===== src/rtl/fu2_arb_if.sv =====
// fu2_arb_if: handshake and data bus between the two requesters, the fu2_arb
// arbiter and the fu2 functional unit.
//
// Signal groups:
//   req0_* / req1_*  request valid/ready, operands {A,B,C,D} and control
//                    {SEL,SHF_MODE,SHF_AMT,OP1,OP2}
//   fu_*             registered operands/controls to fu2 and its result/flags
//   rsp*             per-requester result strobes and shared result data
//
// Modports:
//   slave   the arbiter side (fu2_arb)
//   master  the requester / functional-unit side
interface fu2_arb_if #(
    parameter int unsigned DSIZE  = 64,
    parameter int unsigned OPSIZE = 5,
    parameter int unsigned ASIZE  = 6
);
    localparam int unsigned CW = 2 * OPSIZE + ASIZE + 3;

    logic                 req0_valid;
    logic                 req0_ready;
    logic [4*DSIZE-1:0]   req0_opnd;
    logic [CW-1:0]        req0_ctrl;
    logic                 req1_valid;
    logic                 req1_ready;
    logic [4*DSIZE-1:0]   req1_opnd;
    logic [CW-1:0]        req1_ctrl;

    logic [DSIZE-1:0]     fu_a;
    logic [DSIZE-1:0]     fu_b;
    logic [DSIZE-1:0]     fu_c;
    logic [DSIZE-1:0]     fu_d;
    logic [OPSIZE-1:0]    fu_op1;
    logic [OPSIZE-1:0]    fu_op2;
    logic [ASIZE-1:0]     fu_shf_amt;
    logic [1:0]           fu_shf_mode;
    logic                 fu_sel;
    logic [DSIZE-1:0]     fu_out;
    logic                 fu_z;
    logic                 fu_n;
    logic                 fu_r;
    logic                 fu_o;

    logic                 rsp0_valid;
    logic                 rsp1_valid;
    logic [DSIZE+3:0]     rsp_data;

    modport slave (
        input  req0_valid, req0_opnd, req0_ctrl,
        input  req1_valid, req1_opnd, req1_ctrl,
        output req0_ready, req1_ready,
        output fu_a, fu_b, fu_c, fu_d, fu_op1, fu_op2, fu_shf_amt, fu_shf_mode, fu_sel,
        input  fu_out, fu_z, fu_n, fu_r, fu_o,
        output rsp0_valid, rsp1_valid, rsp_data
    );

    modport master (
        output req0_valid, req0_opnd, req0_ctrl,
        output req1_valid, req1_opnd, req1_ctrl,
        input  req0_ready, req1_ready,
        input  fu_a, fu_b, fu_c, fu_d, fu_op1, fu_op2, fu_shf_amt, fu_shf_mode, fu_sel,
        output fu_out, fu_z, fu_n, fu_r, fu_o,
        input  rsp0_valid, rsp1_valid, rsp_data
    );
endinterface


===== src/rtl/fu2_arb.sv =====
// fu2_arb: two-port round-robin issue arbiter and result router for fu2.
//
// Requests from two requesters are granted round-robin, their operands and
// controls are registered onto the fu2 inputs, and a LAT-deep tag pipeline
// steers each fu2 result back to the requester that issued it. A flush drains
// the tag pipeline (RUN -> DRAIN -> DONE -> RUN) with no grants meanwhile.
//
// Ports:
//   clk_i           clock, rising edge
//   rst_i           synchronous active-high reset
//   bus             fu2_arb_if.slave: request handshakes, fu2 drive/result,
//                   response strobes and data
//   flush_i         drain request, level sampled in RUN
//   flush_done_o    one-cycle pulse when the drain completes
//   issue_cnt_o     saturating transfer count
//   conflict_cnt_o  saturating count of RUN cycles with both requests valid
//
// Build option: define FU2_ARB_STAT_EN to implement the two statistics
// counters; otherwise both counter outputs are tied to zero.
module fu2_arb #(
    parameter int unsigned DSIZE  = 64,
    parameter int unsigned OPSIZE = 5,
    parameter int unsigned ASIZE  = 6,
    parameter int unsigned LAT    = 1
) (
    input  logic        clk_i,
    input  logic        rst_i,
    fu2_arb_if.slave    bus,
    input  logic        flush_i,
    output logic        flush_done_o,
    output logic [31:0] issue_cnt_o,
    output logic [31:0] conflict_cnt_o
);
    localparam int unsigned CW = 2 * OPSIZE + ASIZE + 3;

    typedef enum logic [1:0] {StRun, StDrain, StDone} state_e;

    state_e             state_q, state_d;
    logic               ptr_q, ptr_d;
    logic               gnt0, gnt1, xfer;
    logic [LAT-1:0]     tag_v_q, tag_v_d;
    logic [LAT-1:0]     tag_id_q, tag_id_d;
    logic [4*DSIZE-1:0] opnd_sel;
    logic [CW-1:0]      ctrl_sel;

    logic [DSIZE-1:0]   fu_a_q, fu_b_q, fu_c_q, fu_d_q;
    logic [OPSIZE-1:0]  fu_op1_q, fu_op2_q;
    logic [ASIZE-1:0]   fu_shf_amt_q;
    logic [1:0]         fu_shf_mode_q;
    logic               fu_sel_q;
    logic               rsp0_valid_q, rsp1_valid_q;
    logic [DSIZE+3:0]   rsp_data_q;

    // Grants only in RUN with no flush; on contention ptr picks the winner.
    always_comb begin
        gnt0 = 1'b0;
        gnt1 = 1'b0;
        if (state_q == StRun && !flush_i) begin
            if (bus.req0_valid && bus.req1_valid) begin
                gnt0 = !ptr_q;
                gnt1 = ptr_q;
            end else begin
                gnt0 = bus.req0_valid;
                gnt1 = bus.req1_valid;
            end
        end
    end

    assign bus.req0_ready = gnt0;
    assign bus.req1_ready = gnt1;
    assign xfer           = gnt0 | gnt1;

    always_comb begin
        ptr_d = ptr_q;
        if (gnt0) begin
            ptr_d = 1'b1;
        end else if (gnt1) begin
            ptr_d = 1'b0;
        end
    end

    assign opnd_sel = gnt1 ? bus.req1_opnd : bus.req0_opnd;
    assign ctrl_sel = gnt1 ? bus.req1_ctrl : bus.req0_ctrl;

    // Stage 0 takes the new issue, older stages shift toward LAT-1.
    always_comb begin
        tag_v_d     = tag_v_q << 1;
        tag_id_d    = tag_id_q << 1;
        tag_v_d[0]  = xfer;
        tag_id_d[0] = gnt1;
    end

    always_comb begin
        state_d = state_q;
        unique case (state_q)
            StRun:   if (flush_i) state_d = StDrain;
            StDrain: if (tag_v_q == '0) state_d = StDone;
            StDone:  state_d = StRun;
            default: state_d = StRun;
        endcase
    end

    assign flush_done_o = (state_q == StDone);

    always_ff @(posedge clk_i) begin
        if (rst_i) begin
            state_q       <= StRun;
            ptr_q         <= 1'b0;
            tag_v_q       <= '0;
            tag_id_q      <= '0;
            fu_a_q        <= '0;
            fu_b_q        <= '0;
            fu_c_q        <= '0;
            fu_d_q        <= '0;
            fu_op1_q      <= '0;
            fu_op2_q      <= '0;
            fu_shf_amt_q  <= '0;
            fu_shf_mode_q <= '0;
            fu_sel_q      <= 1'b0;
            rsp0_valid_q  <= 1'b0;
            rsp1_valid_q  <= 1'b0;
            rsp_data_q    <= '0;
        end else begin
            state_q  <= state_d;
            ptr_q    <= ptr_d;
            tag_v_q  <= tag_v_d;
            tag_id_q <= tag_id_d;
            if (xfer) begin
                fu_a_q        <= opnd_sel[4*DSIZE-1 -: DSIZE];
                fu_b_q        <= opnd_sel[3*DSIZE-1 -: DSIZE];
                fu_c_q        <= opnd_sel[2*DSIZE-1 -: DSIZE];
                fu_d_q        <= opnd_sel[DSIZE-1:0];
                fu_sel_q      <= ctrl_sel[CW-1];
                fu_shf_mode_q <= ctrl_sel[CW-2 -: 2];
                fu_shf_amt_q  <= ctrl_sel[2*OPSIZE+ASIZE-1 -: ASIZE];
                fu_op1_q      <= ctrl_sel[2*OPSIZE-1 -: OPSIZE];
                fu_op2_q      <= ctrl_sel[OPSIZE-1:0];
            end
            // The last tag stage marks the cycle fu2's result is valid.
            rsp0_valid_q <= tag_v_q[LAT-1] & ~tag_id_q[LAT-1];
            rsp1_valid_q <= tag_v_q[LAT-1] & tag_id_q[LAT-1];
            if (tag_v_q[LAT-1]) begin
                rsp_data_q <= {bus.fu_out, bus.fu_z, bus.fu_n, bus.fu_r, bus.fu_o};
            end
        end
    end

    assign bus.fu_a        = fu_a_q;
    assign bus.fu_b        = fu_b_q;
    assign bus.fu_c        = fu_c_q;
    assign bus.fu_d        = fu_d_q;
    assign bus.fu_op1      = fu_op1_q;
    assign bus.fu_op2      = fu_op2_q;
    assign bus.fu_shf_amt  = fu_shf_amt_q;
    assign bus.fu_shf_mode = fu_shf_mode_q;
    assign bus.fu_sel      = fu_sel_q;
    assign bus.rsp0_valid  = rsp0_valid_q;
    assign bus.rsp1_valid  = rsp1_valid_q;
    assign bus.rsp_data    = rsp_data_q;

`ifdef FU2_ARB_STAT_EN
    logic [31:0] issue_cnt_q, conflict_cnt_q;
    logic        conflict;

    assign conflict = (state_q == StRun) && !flush_i && bus.req0_valid && bus.req1_valid;

    always_ff @(posedge clk_i) begin
        if (rst_i) begin
            issue_cnt_q    <= '0;
            conflict_cnt_q <= '0;
        end else begin
            if (xfer && issue_cnt_q != 32'hFFFF_FFFF) begin
                issue_cnt_q <= issue_cnt_q + 32'd1;
            end
            if (conflict && conflict_cnt_q != 32'hFFFF_FFFF) begin
                conflict_cnt_q <= conflict_cnt_q + 32'd1;
            end
        end
    end

    assign issue_cnt_o    = issue_cnt_q;
    assign conflict_cnt_o = conflict_cnt_q;
`else
    assign issue_cnt_o    = 32'd0;
    assign conflict_cnt_o = 32'd0;
`endif
endmodule

===== src/flat_wrapper.sv =====
// flat-port wrapper written by rule: the top's interface ports become plain ports
module fu2_arb_flat 
#(
    parameter int unsigned DSIZE  = 64,
    parameter int unsigned OPSIZE = 5,
    parameter int unsigned ASIZE  = 6,
    parameter int unsigned LAT    = 1
)
  (clk_i, rst_i, flush_i, flush_done_o, issue_cnt_o, conflict_cnt_o, bus_req0_valid, bus_req0_opnd, bus_req0_ctrl, bus_req1_valid, bus_req1_opnd, bus_req1_ctrl, bus_req0_ready, bus_req1_ready, bus_fu_a, bus_fu_b, bus_fu_c, bus_fu_d, bus_fu_op1, bus_fu_op2, bus_fu_shf_amt, bus_fu_shf_mode, bus_fu_sel, bus_fu_out, bus_fu_z, bus_fu_n, bus_fu_r, bus_fu_o, bus_rsp0_valid, bus_rsp1_valid, bus_rsp_data);
  fu2_arb_if #(.DSIZE(DSIZE), .OPSIZE(OPSIZE), .ASIZE(ASIZE)) bus_i ();
  input  logic clk_i;
  input  logic rst_i;
  input  logic flush_i;
  output logic flush_done_o;
  output logic [31:0] issue_cnt_o;
  output logic [31:0] conflict_cnt_o;
  input wire logic [$bits(bus_i.req0_valid)-1:0] bus_req0_valid;
  input wire logic [$bits(bus_i.req0_opnd)-1:0] bus_req0_opnd;
  input wire logic [$bits(bus_i.req0_ctrl)-1:0] bus_req0_ctrl;
  input wire logic [$bits(bus_i.req1_valid)-1:0] bus_req1_valid;
  input wire logic [$bits(bus_i.req1_opnd)-1:0] bus_req1_opnd;
  input wire logic [$bits(bus_i.req1_ctrl)-1:0] bus_req1_ctrl;
  output wire logic [$bits(bus_i.req0_ready)-1:0] bus_req0_ready;
  output wire logic [$bits(bus_i.req1_ready)-1:0] bus_req1_ready;
  output wire logic [$bits(bus_i.fu_a)-1:0] bus_fu_a;
  output wire logic [$bits(bus_i.fu_b)-1:0] bus_fu_b;
  output wire logic [$bits(bus_i.fu_c)-1:0] bus_fu_c;
  output wire logic [$bits(bus_i.fu_d)-1:0] bus_fu_d;
  output wire logic [$bits(bus_i.fu_op1)-1:0] bus_fu_op1;
  output wire logic [$bits(bus_i.fu_op2)-1:0] bus_fu_op2;
  output wire logic [$bits(bus_i.fu_shf_amt)-1:0] bus_fu_shf_amt;
  output wire logic [$bits(bus_i.fu_shf_mode)-1:0] bus_fu_shf_mode;
  output wire logic [$bits(bus_i.fu_sel)-1:0] bus_fu_sel;
  input wire logic [$bits(bus_i.fu_out)-1:0] bus_fu_out;
  input wire logic [$bits(bus_i.fu_z)-1:0] bus_fu_z;
  input wire logic [$bits(bus_i.fu_n)-1:0] bus_fu_n;
  input wire logic [$bits(bus_i.fu_r)-1:0] bus_fu_r;
  input wire logic [$bits(bus_i.fu_o)-1:0] bus_fu_o;
  output wire logic [$bits(bus_i.rsp0_valid)-1:0] bus_rsp0_valid;
  output wire logic [$bits(bus_i.rsp1_valid)-1:0] bus_rsp1_valid;
  output wire logic [$bits(bus_i.rsp_data)-1:0] bus_rsp_data;
  assign bus_i.req0_valid = bus_req0_valid;
  assign bus_i.req0_opnd = bus_req0_opnd;
  assign bus_i.req0_ctrl = bus_req0_ctrl;
  assign bus_i.req1_valid = bus_req1_valid;
  assign bus_i.req1_opnd = bus_req1_opnd;
  assign bus_i.req1_ctrl = bus_req1_ctrl;
  assign bus_req0_ready = bus_i.req0_ready;
  assign bus_req1_ready = bus_i.req1_ready;
  assign bus_fu_a = bus_i.fu_a;
  assign bus_fu_b = bus_i.fu_b;
  assign bus_fu_c = bus_i.fu_c;
  assign bus_fu_d = bus_i.fu_d;
  assign bus_fu_op1 = bus_i.fu_op1;
  assign bus_fu_op2 = bus_i.fu_op2;
  assign bus_fu_shf_amt = bus_i.fu_shf_amt;
  assign bus_fu_shf_mode = bus_i.fu_shf_mode;
  assign bus_fu_sel = bus_i.fu_sel;
  assign bus_i.fu_out = bus_fu_out;
  assign bus_i.fu_z = bus_fu_z;
  assign bus_i.fu_n = bus_fu_n;
  assign bus_i.fu_r = bus_fu_r;
  assign bus_i.fu_o = bus_fu_o;
  assign bus_rsp0_valid = bus_i.rsp0_valid;
  assign bus_rsp1_valid = bus_i.rsp1_valid;
  assign bus_rsp_data = bus_i.rsp_data;
  fu2_arb #(.DSIZE(DSIZE), .OPSIZE(OPSIZE), .ASIZE(ASIZE), .LAT(LAT)) u_core (.clk_i(clk_i), .rst_i(rst_i), .bus(bus_i), .flush_i(flush_i), .flush_done_o(flush_done_o), .issue_cnt_o(issue_cnt_o), .conflict_cnt_o(conflict_cnt_o));
endmodule

===== config.mk =====
export PLATFORM = asap7
export DESIGN_NAME = fu2_arb_flat
export DESIGN_NICKNAME = d
export VERILOG_FILES = /design/src/rtl/fu2_arb_if.sv /design/src/rtl/fu2_arb.sv /design/src/flat_wrapper.sv
export SDC_FILE = /design/constraint.sdc
export NUM_CORES = 1
export LEC_CHECK = 0
export ABC_AREA = 0
export CORE_AREA = 1 1 34.2 34.4
export CORNER = TC
export CTS_CLUSTER_SIZE = 28
export DETAILED_ROUTE_END_ITERATION = 6
export DIE_AREA = 0 0 35.2 35.4
export DONT_BUFFER_PORTS = 1
export GPL_ROUTABILITY_DRIVEN = 0
export PLACE_DENSITY_LB_ADDON = 0.15
export SETUP_SLACK_MARGIN = 30.0
export SLEW_MARGIN = 40
export SYNTH_ARGS = -nofsm -noshare
export SYNTH_HDL_FRONTEND = slang
export SYNTH_SLANG_ARGS = --single-unit

===== constraint.sdc =====
# times in ps, capacitances in fF
create_clock -name clk_i -period 325 [get_ports clk_i]
set_input_delay 32.5 -clock clk_i [delete_from_list [all_inputs] [get_ports clk_i]]
set_output_delay 32.5 -clock clk_i [all_outputs]
set_load 5 [all_outputs]

==> results.md, run 1 <==
* TNS Setup at 0 ps
* WHS at -20.5 ps
* Final period util at 96.2%
* Area leader, netlist: DFFHQNx1
* CTS tree: done
* Reg2reg setup slack at 12 ps
* Total core area at 1100 µm²
* Lkg Pwr at 336 nW
* Failing checks: negative hold slack
* Outcome: complete, but fails checks
* Fmax achieved at 3.20 GHz
* Share of cells above drive strength 1 at 59.4%
* Total CTS buffers at 22
* WL final at 10400 µm
* Ys flop type: DFFHQNx1
* # port buffers at 0
* FF+latch count, synth at 350
* Top-count cell post-synth: INVx1
* Req. time, crit path at 411 ps
* CP Launch Type: register
* Placed Instances at 2384
* Pin count of the biggest net entering global routing at 71
* R2R cell count at 8
* H-tree levels at 1
* # DRC at 0
* Worst r2r dst: u_core.bus.fu_b[15]
* Std cell rows at 123
* HP Start: bus_req0_opnd[220]
* Sequential share of the synthesized area at 39.8%
* Mapped Cells at 2195
* Routed Antenna Nets at 0
* DP HPWL at 7280 µm
* Syn_area_per_cell at 0.117 µm²
* Clk root buf: BUFx8
* Vias at 24.4k
* Worst setup path start: u_core.state_q[0]
* WS Path Type: register to register
* Slew Viols, Final at 0
* CTS sink count at 350
* Delay-heaviest family, CP: simple AND/OR/NAND/NOR gates
* GRT Overall Usage at 8.78%
* Synth top area cells: DFFHQNx1 (40%), OA211x2 (16%), AND2x2 (9.5%)
* Diodes inserted at 0
* Clock Latency Late Sink at 101 ps
* RSZ-0062 raised after global routing: yes
* Finished Layout Cells at 3568
* Mapped Area at 257 µm²
* Crit Path Max Fanout at 17
* Worst Hold Endpoint: u_core.bus.fu_a[28]
* Actual slew at the worst max-slew pin at 125 ps
* Die area at 1250 µm²
* Area growth syn-to-layout at 39.9%
* PwrDens at 10200 nW/µm²
* Initial DRC count at 521
* Chip height at 35.4 µm
* Via/cell ratio at 6.83
* I/O Pins at 1035
* Max_slew headroom at 60.9%
* First-pass GRT wire length at 13300 µm
* VDD IR max at 4.40 mV
* Final hold violation count at 275
* Crit path cell chain: NAND2x1 > OR4x2 > BUFx6f > BUFx16f > BUFx6f > BUFx16f > AND2x2 > OA211x2
* Initial Utilization at 23.3%
* Setup-violating endpoint count in the final report at 0
* Max Cap Violations at 0
* Worst Skew at 13.5 ps
* Ys async rst share at 0%
* Worst hold path class: primary input to register
* Fraction of post-synthesis cell area in the top cell type by area at 39.8%
* Crit. End Element: register
* Slowest cell delay on critical path at 59 ps
* Period minus WS final at 313 ps
* YS warnings at 1
* Die width at 35.2 µm
* Slowest cell on crit path: DFFHQNx1
* Worst r2r src: u_core.state_q[0]
* Net total in the final layout at 3867
* Crit path buf inv count at 4
* Wire length per cell at 2.92 µm
* Clock-pin slew on the worst setup and hold paths at 19 ps
* Netlist cell types at 20
* GR Overflow Total at 0
* Number of global-route vias before repair at 20.1k
* CTS max path bufs at 3
* First-pass detailed-route iteration total at 5
* Hold path cells at 3
* Worst Path Arrival at 399 ps
* Commonest cells post-synth: INVx1 (351), DFFHQNx1 (350), OA211x2 (343)
metrics by stage:
| step | instance area (µm²) | total power, mW | setup WS, ps | hold WS [ps] | util [%] |
|---|---|---|---|---|---|
| CTS | 303 | 3.50 | 6.56 | -53.1 | 27.5 |
| global placement | 256 | 2.36 | 13.8 | 27.1 | 23.3 |
| finish | 359 | 3.66 | 12.3 | -20.5 | 32.6 |
| floorplan | 259 | 2.29 | 55.2 | 29.9 | - |
| global route | 359 | 3.76 | 3.57 | -29.0 | 32.6 |
| detailed placement | 256 | 2.36 | 15.1 | 27.0 | 23.3 |
worst reg2reg max path: cells and delay by family (launching register included):
kind | cells | stage delay (ps)
compound gates | 1 | 30
buf+inv | 4 | 98
simple gates | 3 | 110
flops | 1 | 59
area by class of cell:
cell class,instances,area [µm²]
Clock inverter,4,0.365
Tap cell,308,8.98
Sequential cell,350,102
Timing Repair inverter,1,0.0875
Tie cell,64,2.80
Multi-Input combinational cell,1254,122
Clock buffer,36,8.72
Inverter,352,15.6
Fill cell,5022,742
Timing Repair Buffer,1199,98.7
report_power, final:
group	total, mW	switching [mW]	internal (mW)
sequential	1.50	0.0752	1.43
combinational	1.11	0.585	0.524
clock	1.05	0.492	0.556
total	3.66	1.15	2.51
flip-flops by register name, summed over array words and instances (netlist names):
register	flops
u_core.bus.fu_a	64
u_core.bus.fu_b	64
u_core.bus.fu_c	64
u_core.bus.fu_d	64
u_core.bus.fu_op1	5
u_core.bus.fu_op2	5
u_core.bus.fu_sel	1
u_core.bus.fu_shf_amt	6
u_core.bus.fu_shf_mode	2
u_core.bus.rsp0_valid	1
u_core.bus.rsp1_valid	1
u_core.bus.rsp_data	68
u_core.ptr_q	1
u_core.state_q	2
u_core.tag_id_q	1
u_core.tag_v_q	1
kinds of logic (layout without fill, tap and decap cells):
logic type,Yosys count,after routing,synth area share (%)
flip-flops,350,350,39.8
buffers and inverters,590,1592,13.5
AND/OR/NAND/NOR,633,633,21.6
other,1,64,0.0170
AO/OA/AOI/OAI,621,621,25.1
cell usage in the layout (no fill, tap or decap), types with 2 or more instances in the layout:
cell / netlist / final
BUFx2: 182 / 1086
INVx1: 351 / 349
DFFHQNx1: 350 / 349
OA211x2: 343 / 343
NAND2x1: 276 / 276
AO21x1: 276 / 276
AND2x2: 278 / 245
OR2x2: 68 / 68
TIELOx1: 1 / 64
BUFx6f: 2 / 35
AND2x4: 0 / 33
BUFx12f: 2 / 33
BUFx3: 31 / 28
BUFx16f: 0 / 24
BUFx4f: 21 / 16
BUFx10: 0 / 7
BUFx8: 0 / 6
NOR2x1: 4 / 4
AND4x1: 2 / 2
OA21x2: 2 / 2
INVx4: 1 / 2
AND3x1: 2 / 2
INVx3: 0 / 2
timing repair:
action	4_1_cts	5_1_grt
hold buffers	488	596
pin swaps	3	8
endpoints found under the hold margin	349	279
cloned	5	24
endpoints found under the setup margin	195	277
setup buffers	7	24
resized for setup	22	139
layer usage:
layer,up-vias,routed length (µm),GRT usage (%)
M1,9016,-,-
M2,12516,3660,17.1
M3,2182,4510,15.1
M4,650,1440,6.14
M5,2,827,5.55
M6,2,0,0
M7,-,3,0
worst max path at each step:
| stage | end | cells past startpoint | slack [ps] |
|---|---|---|---|
| floorplan | u_core.bus.fu_op2[3] | 7 | 55 |
| global placement | u_core.bus.fu_b[17] | 6 | 14 |
| detailed placement | u_core.bus.fu_b[18] | 6 | 15 |
| CTS | u_core.bus.fu_c[42] | 7 | 7 |
| global route | u_core.bus.fu_c[42] | 7 | 4 |
| finish | u_core.bus.fu_b[15] | 8 | 12 |
Note: power is estimated with default switching activity, not from simulation.
==> run 2, diff against run 1 <==
- CELL_PAD_IN_SITES_DETAIL_PLACEMENT: not set -> 1
- CELL_PAD_IN_SITES_GLOBAL_PLACEMENT: not set -> 2
- CORE_AREA: 1 1 34.2 34.4 -> 1 1 34 34.2
- DIE_AREA: 0 0 35.2 35.4 -> 0 0 35 35.2
- clock period: 325 -> 331 ps (I/O delays scaled with it)
==> run 2 against run 1 <==
  * The run still ends with negative hold slack unresolved
  * Global-route usage grew 0.95 points
  * Via count shrank 0.96%
  * Setup slack lost 2.3 ps
  * Final area shrank 1.1%
  * Critical path type unchanged
==> results.md, run 2 (synthesis gave the netlist of run 1 again) <==
* Clk root buf: BUFx8
* VDD IR max at 3.44 mV
* Lkg Pwr at 324 nW
* RSZ-0062 raised after global routing: yes
* WHS at -19.8 ps
* Req. time, crit path at 418 ps
* Crit Path Max Fanout at 26
* Via/cell ratio at 6.80
* PwrDens at 10300 nW/µm²
* DP Area at 256 µm²
* Max reg flops at 68
* First-pass GRT wire length at 14400 µm
* Worst setup path start: u_core.state_q[0]
* Max_slew headroom at 55.5%
* GRT Overall Usage at 9.73%
* Slowest cell on crit path: OR4x2
* Initial DRC count at 492
* CTS sink count at 350
* WS Path Type: register to register
* Finished Layout Cells at 3548
* Clock Latency Late Sink at 102 ps
* Actual slew at the worst max-slew pin at 143 ps
* Area growth syn-to-layout at 38.5%
* Chip height at 35.2 µm
* Worst Path Arrival at 408 ps
* DP HPWL at 7980 µm
* First-pass detailed-route iteration total at 6
* Worst r2r dst: u_core.bus.fu_c[43]
* Placed Instances at 2384
* Leading cell types in the layout, fill and taps excluded: BUFx2 (1090), INVx1 (349), DFFHQNx1 (349)
* CP Launch Type: register
* Final hold violation count at 264
* I/O Pins at 1035
* Slew Viols, Final at 0
* Std cell rows at 122
* Wire length per cell at 3.20 µm
* Max Cap Violations at 0
* Cell area after layout at 355 µm²
* Vias at 24.1k
* H-tree levels at 1
* Pin count of the biggest net entering global routing at 93
* GR Overflow Total at 0
* Failing checks: negative hold slack
* Crit. End Element: register
* M3 WL at 4890 µm
* M4 wire length at 1460 µm
* # DRC at 0
* Leading cell type in the layout, fill and taps excluded: BUFx2
* WL final at 11300 µm
* R2R cell count at 7
* Net total in the final layout at 3848
* Routed Antenna Nets at 0
* Worst Skew at 13.7 ps
* CTS max path bufs at 3
* Worst r2r src: u_core.state_q[0]
* Worst hold path class: primary input to register
* M2 layer wirelength in the final routing at 4000 µm
* Fmax achieved at 3.12 GHz
* Crit path capture: u_core.bus.fu_c[43]
* Outcome: complete, but fails checks
* Final Power at 3.66 mW
* Period minus WS final at 321 ps
* Die area at 1230 µm²
* # port buffers at 0
* Total core area at 1090 µm²
* Setup-violating endpoint count in the final report at 0
* Die width at 35 µm
* Total CTS buffers at 24
* Slowest cell delay on critical path at 59 ps
* CTS tree: done
* Filler cells at 6613
* Number of global-route vias before repair at 20.9k
* Final period util at 97.0%
* Clock-pin slew on the worst setup and hold paths at 17 ps
* Share of cells above drive strength 1 at 59.2%
* Crit path cell chain: NAND2x1 > OR4x2 > BUFx3 > BUFx6f > BUFx12f > AND2x2 > OA211x2
* Reg2reg setup slack at 10 ps
* Diodes inserted at 0
* Initial Utilization at 23.6%
run 2: changes by cell type in the layout (fill, tap and decap cells not counted), sizes merged:
cell | before | now
BUF | 1235 | 1217
CKINVDC | 0 | 1
INV | 357 | 356
run 2: routing by layer:
layer	global-route usage, %	share of wire [%]
M5	6.88	8.8
M4	6.84	13
M3	16.2	43
M7	0	0
M2	18.9	35
M6	0	0
run 2: worst min path at each step:
| stage | slack [ps] | end | cells after the start | startpoint |
|---|---|---|---|---|
| finish | -20 | u_core.bus.fu_b[22] | 3 | bus_req1_opnd[150] |
| global route | -27 | u_core.bus.fu_a[26] | 3 | bus_req1_opnd[218] |
| CTS | -46 | u_core.bus.fu_a[5] | 2 | bus_req1_opnd[197] |
| detailed placement | 28 | u_core.tag_v_q | 1 | rst_i |
| global placement | 28 | u_core.tag_v_q | 1 | rst_i |
| floorplan | 31 | u_core.tag_v_q | 1 | rst_i |
run 2: critical path, delay by kind of cell, from the launching register on:
kind                   cells  cell delay [ps]
flip-flops                 1               58
AND/OR/NAND/NOR            3              105
buffers and inverters      3               84
AO/OA/AOI/OAI              1               30
run 2: cell type report:
cell class / instances / area (µm²) / share of cell area, %
Clock buffer: 38 / 9.17 / 2.58
Clock inverter: 5 / 0.787 / 0.222
Inverter: 352 / 15.6 / 4.38
Multi-Input combinational cell: 1254 / 121 / 34.1
Sequential cell: 350 / 102 / 28.7
Tap cell: 306 / 8.92 / 2.51
Tie cell: 64 / 2.80 / 0.788
Timing Repair Buffer: 1179 / 95.0 / 26.7
run 2: timing repair:
action	CTS	global route
cloned	4	15
hold buffers	489	593
resized for setup	42	87
endpoints found under the hold margin	350	278
pin swaps	3	21
setup endpoints to repair	158	269
setup buffers	9	11
run 2: power breakdown:
part | leakage, nW | switching (mW) | internal [mW]
Clock | 14.8 | 0.509 | 0.582
Sequential | 78.9 | 0.0731 | 1.40
Combinational | 230 | 0.580 | 0.508
run 2: metrics by stage:
| step | setup TNS (ps) | util [%] | setup WS [ps] |
|---|---|---|---|
| 2_1_floorplan | 0 | - | 61.2 |
| 3_3_place_gp | 0 | 23.6 | 15.6 |
| 3_5_place_dp | 0 | 23.6 | 14.7 |
| 4_1_cts | 0 | 28.1 | 4.79 |
| 5_1_grt | -82.3 | 32.7 | -5.21 |
| 6_report | 0 | 32.7 | 10.1 |
==> run 3, diff against run 2 <==
- PLACE_DENSITY_LB_ADDON: 0.15 -> 0.1
==> run 3 against run 2 <==
  * Final cell count rose by 0.42%
  * Non-clock buffer count is 16 higher
  * Hold slack improved by 1.8 ps
  * The flow finishes with violations (negative hold slack, negative setup slack)
  * Via count shrank 0.39%
==> results.md, run 3 (synthesis gave the netlist of run 1 again) <==
* Outcome: complete, but fails checks
* Failing checks: negative hold slack, negative setup slack
* Setup-violating endpoint count in the final report at 17
* VDD IR max at 3.79 mV
* GR Overflow Total at 0
* Lkg Pwr at 341 nW
* WS Path Type: register to register
* Filler cells at 6549
* WHS at -18.0 ps
* I/O Pins at 1035
* Die width at 35 µm
* Worst setup margin at -12.0 ps
* Leading cell type in the layout, fill and taps excluded: BUFx2
* Clock-pin slew on the worst setup and hold paths at 18 ps
* Top Metal Used: M6
* Initial DRC count at 421
* Std cell rows at 122
* Wire length per cell at 3.16 µm
* CP Launch Type: register
* Clock Latency Late Sink at 96 ps
* Max reg flops at 68
* DP HPWL at 7920 µm
* Share of cells above drive strength 1 at 59.4%
* CTS sink count at 350
* Area growth syn-to-layout at 40.3%
* Vias at 24.0k
* M4 wire length at 1410 µm
* Multi-input gate area at 120 µm²
* Leading cell types in the layout, fill and taps excluded: BUFx2 (1085), INVx1 (349), DFFHQNx1 (349)
* # DRC at 0
* CTS max path bufs at 3
* Slowest cell on crit path: DFFHQNx1
* Finished Layout Cells at 3563
* Pin count of the biggest net entering global routing at 81
* Crit path cell chain: NAND2x1 > OR4x2 > INVx8 > BUFx3 > BUFx12f > BUFx12f > BUFx12f > AO21x1 > OA211x2
* Max_slew headroom at 50.0%
* Worst hold path class: primary input to register
* Net total in the final layout at 3864
* Worst Path Arrival at 423 ps
* Via/cell ratio at 6.75
* Total CTS buffers at 23
* Final hold violation count at 264
* Crit. End Element: register
* Register area at 102 µm²
* Most frequent CP cell: BUFx12f
* Placed Instances at 2387
* Slowest cell delay on critical path at 64 ps
* Die area at 1230 µm²
* # port buffers at 0
* First-pass GRT wire length at 14200 µm
* M3 WL at 4840 µm
* TNS Setup at -43.7 ps
* Final period util at 104%
* Actual slew at the worst max-slew pin at 160 ps
* Slew Viols, Final at 0
* Worst Skew at 8.76 ps
* Period minus WS final at 343 ps
* WL final at 11300 µm
* Initial Utilization at 23.6%
* RSZ-0062 raised after global routing: yes
* First-pass detailed-route iteration total at 4
* Crit Path Max Fanout at 9
* Fmax achieved at 2.92 GHz
* Routed Antenna Nets at 0
* Diodes inserted at 0
* CTS tree: done
* GRT Overall Usage at 9.67%
* Req. time, crit path at 411 ps
* M2 layer wirelength in the final routing at 4050 µm
* Clk root buf: BUFx8
* Max Cap Violations at 0
* Number of global-route vias before repair at 20.5k
* H-tree levels at 1
* Total core area at 1090 µm²
* Chip height at 35.2 µm
* PwrDens at 10200 nW/µm²
[run 3: cell count changes in the layout (fill, tap and decap cells not counted), sizes merged]
cell,previous run,this run
INV,356,359
CKINVDC,1,0
BUF,1217,1230
[run 3: worst paths after layout]
kind,from,end,slack [ps],depth (start not counted)
max,u_core.state_q[0],u_core.bus.fu_c[33],-12,9
max reg2reg,u_core.state_q[0],u_core.bus.fu_c[33],-12,9
min reg2reg,u_core.tag_id_q,u_core.bus.rsp0_valid,58,1
min,bus_req1_opnd[197],u_core.bus.fu_a[5],-18,3
[run 3: critical path, delay by kind of cell (launching register included)]
family / cells / cell delay (ps)
flops: 1 / 64
compound gates: 2 / 58
simple gates: 2 / 74
buf+inv: 5 / 103
[run 3: area by class of cell]
type	count	share of cell area, %
multi-input combinational	1254	33.4
sequential	350	28.3
timing repair buffer	1195	27.9
inverter	352	4.32
clock buffer	35	2.67
tap	306	2.48
tie	64	0.777
clock inverter	6	0.121
timing repair inverter	1	0.0283
[run 3: timing repair]
item	4_1_cts	5_1_grt
setup endpoints to repair	77	272
hold buffers	489	595
endpoints found under the hold margin	349	279
gates cloned	7	18
setup buffers	5	21
resized for setup	51	91
pin swaps	2	34
[run 3: metrics by stage]
stage | instance area, µm² | setup slack, ps | power (mW) | hold slack (ps) | utilization, %
after floorplan | 259 | 61.2 | 2.25 | 30.5 | -
after global placement | 257 | 32.1 | 2.32 | 28.0 | 23.7
after detailed placement | 257 | 27.5 | 2.32 | 27.9 | 23.7
after CTS | 307 | 1.70 | 3.55 | -48.3 | 28.3
after global routing | 360 | -17.3 | 3.80 | -27.3 | 33.2
final | 360 | -12.0 | 3.69 | -18.0 | 33.2
[run 3: power breakdown]
group	total (mW)	switching (mW)	internal (mW)
logic	1.09	0.577	0.516
clock network	1.12	0.503	0.617
registers	1.48	0.0724	1.40
[run 3: metal layers]
metal	GRT usage (%)	up-vias
M6	0.0100	0
M1	-	9010
M7	0	-
M3	16.4	1874
M4	6.87	638
M2	18.9	12510
M5	6.24	8
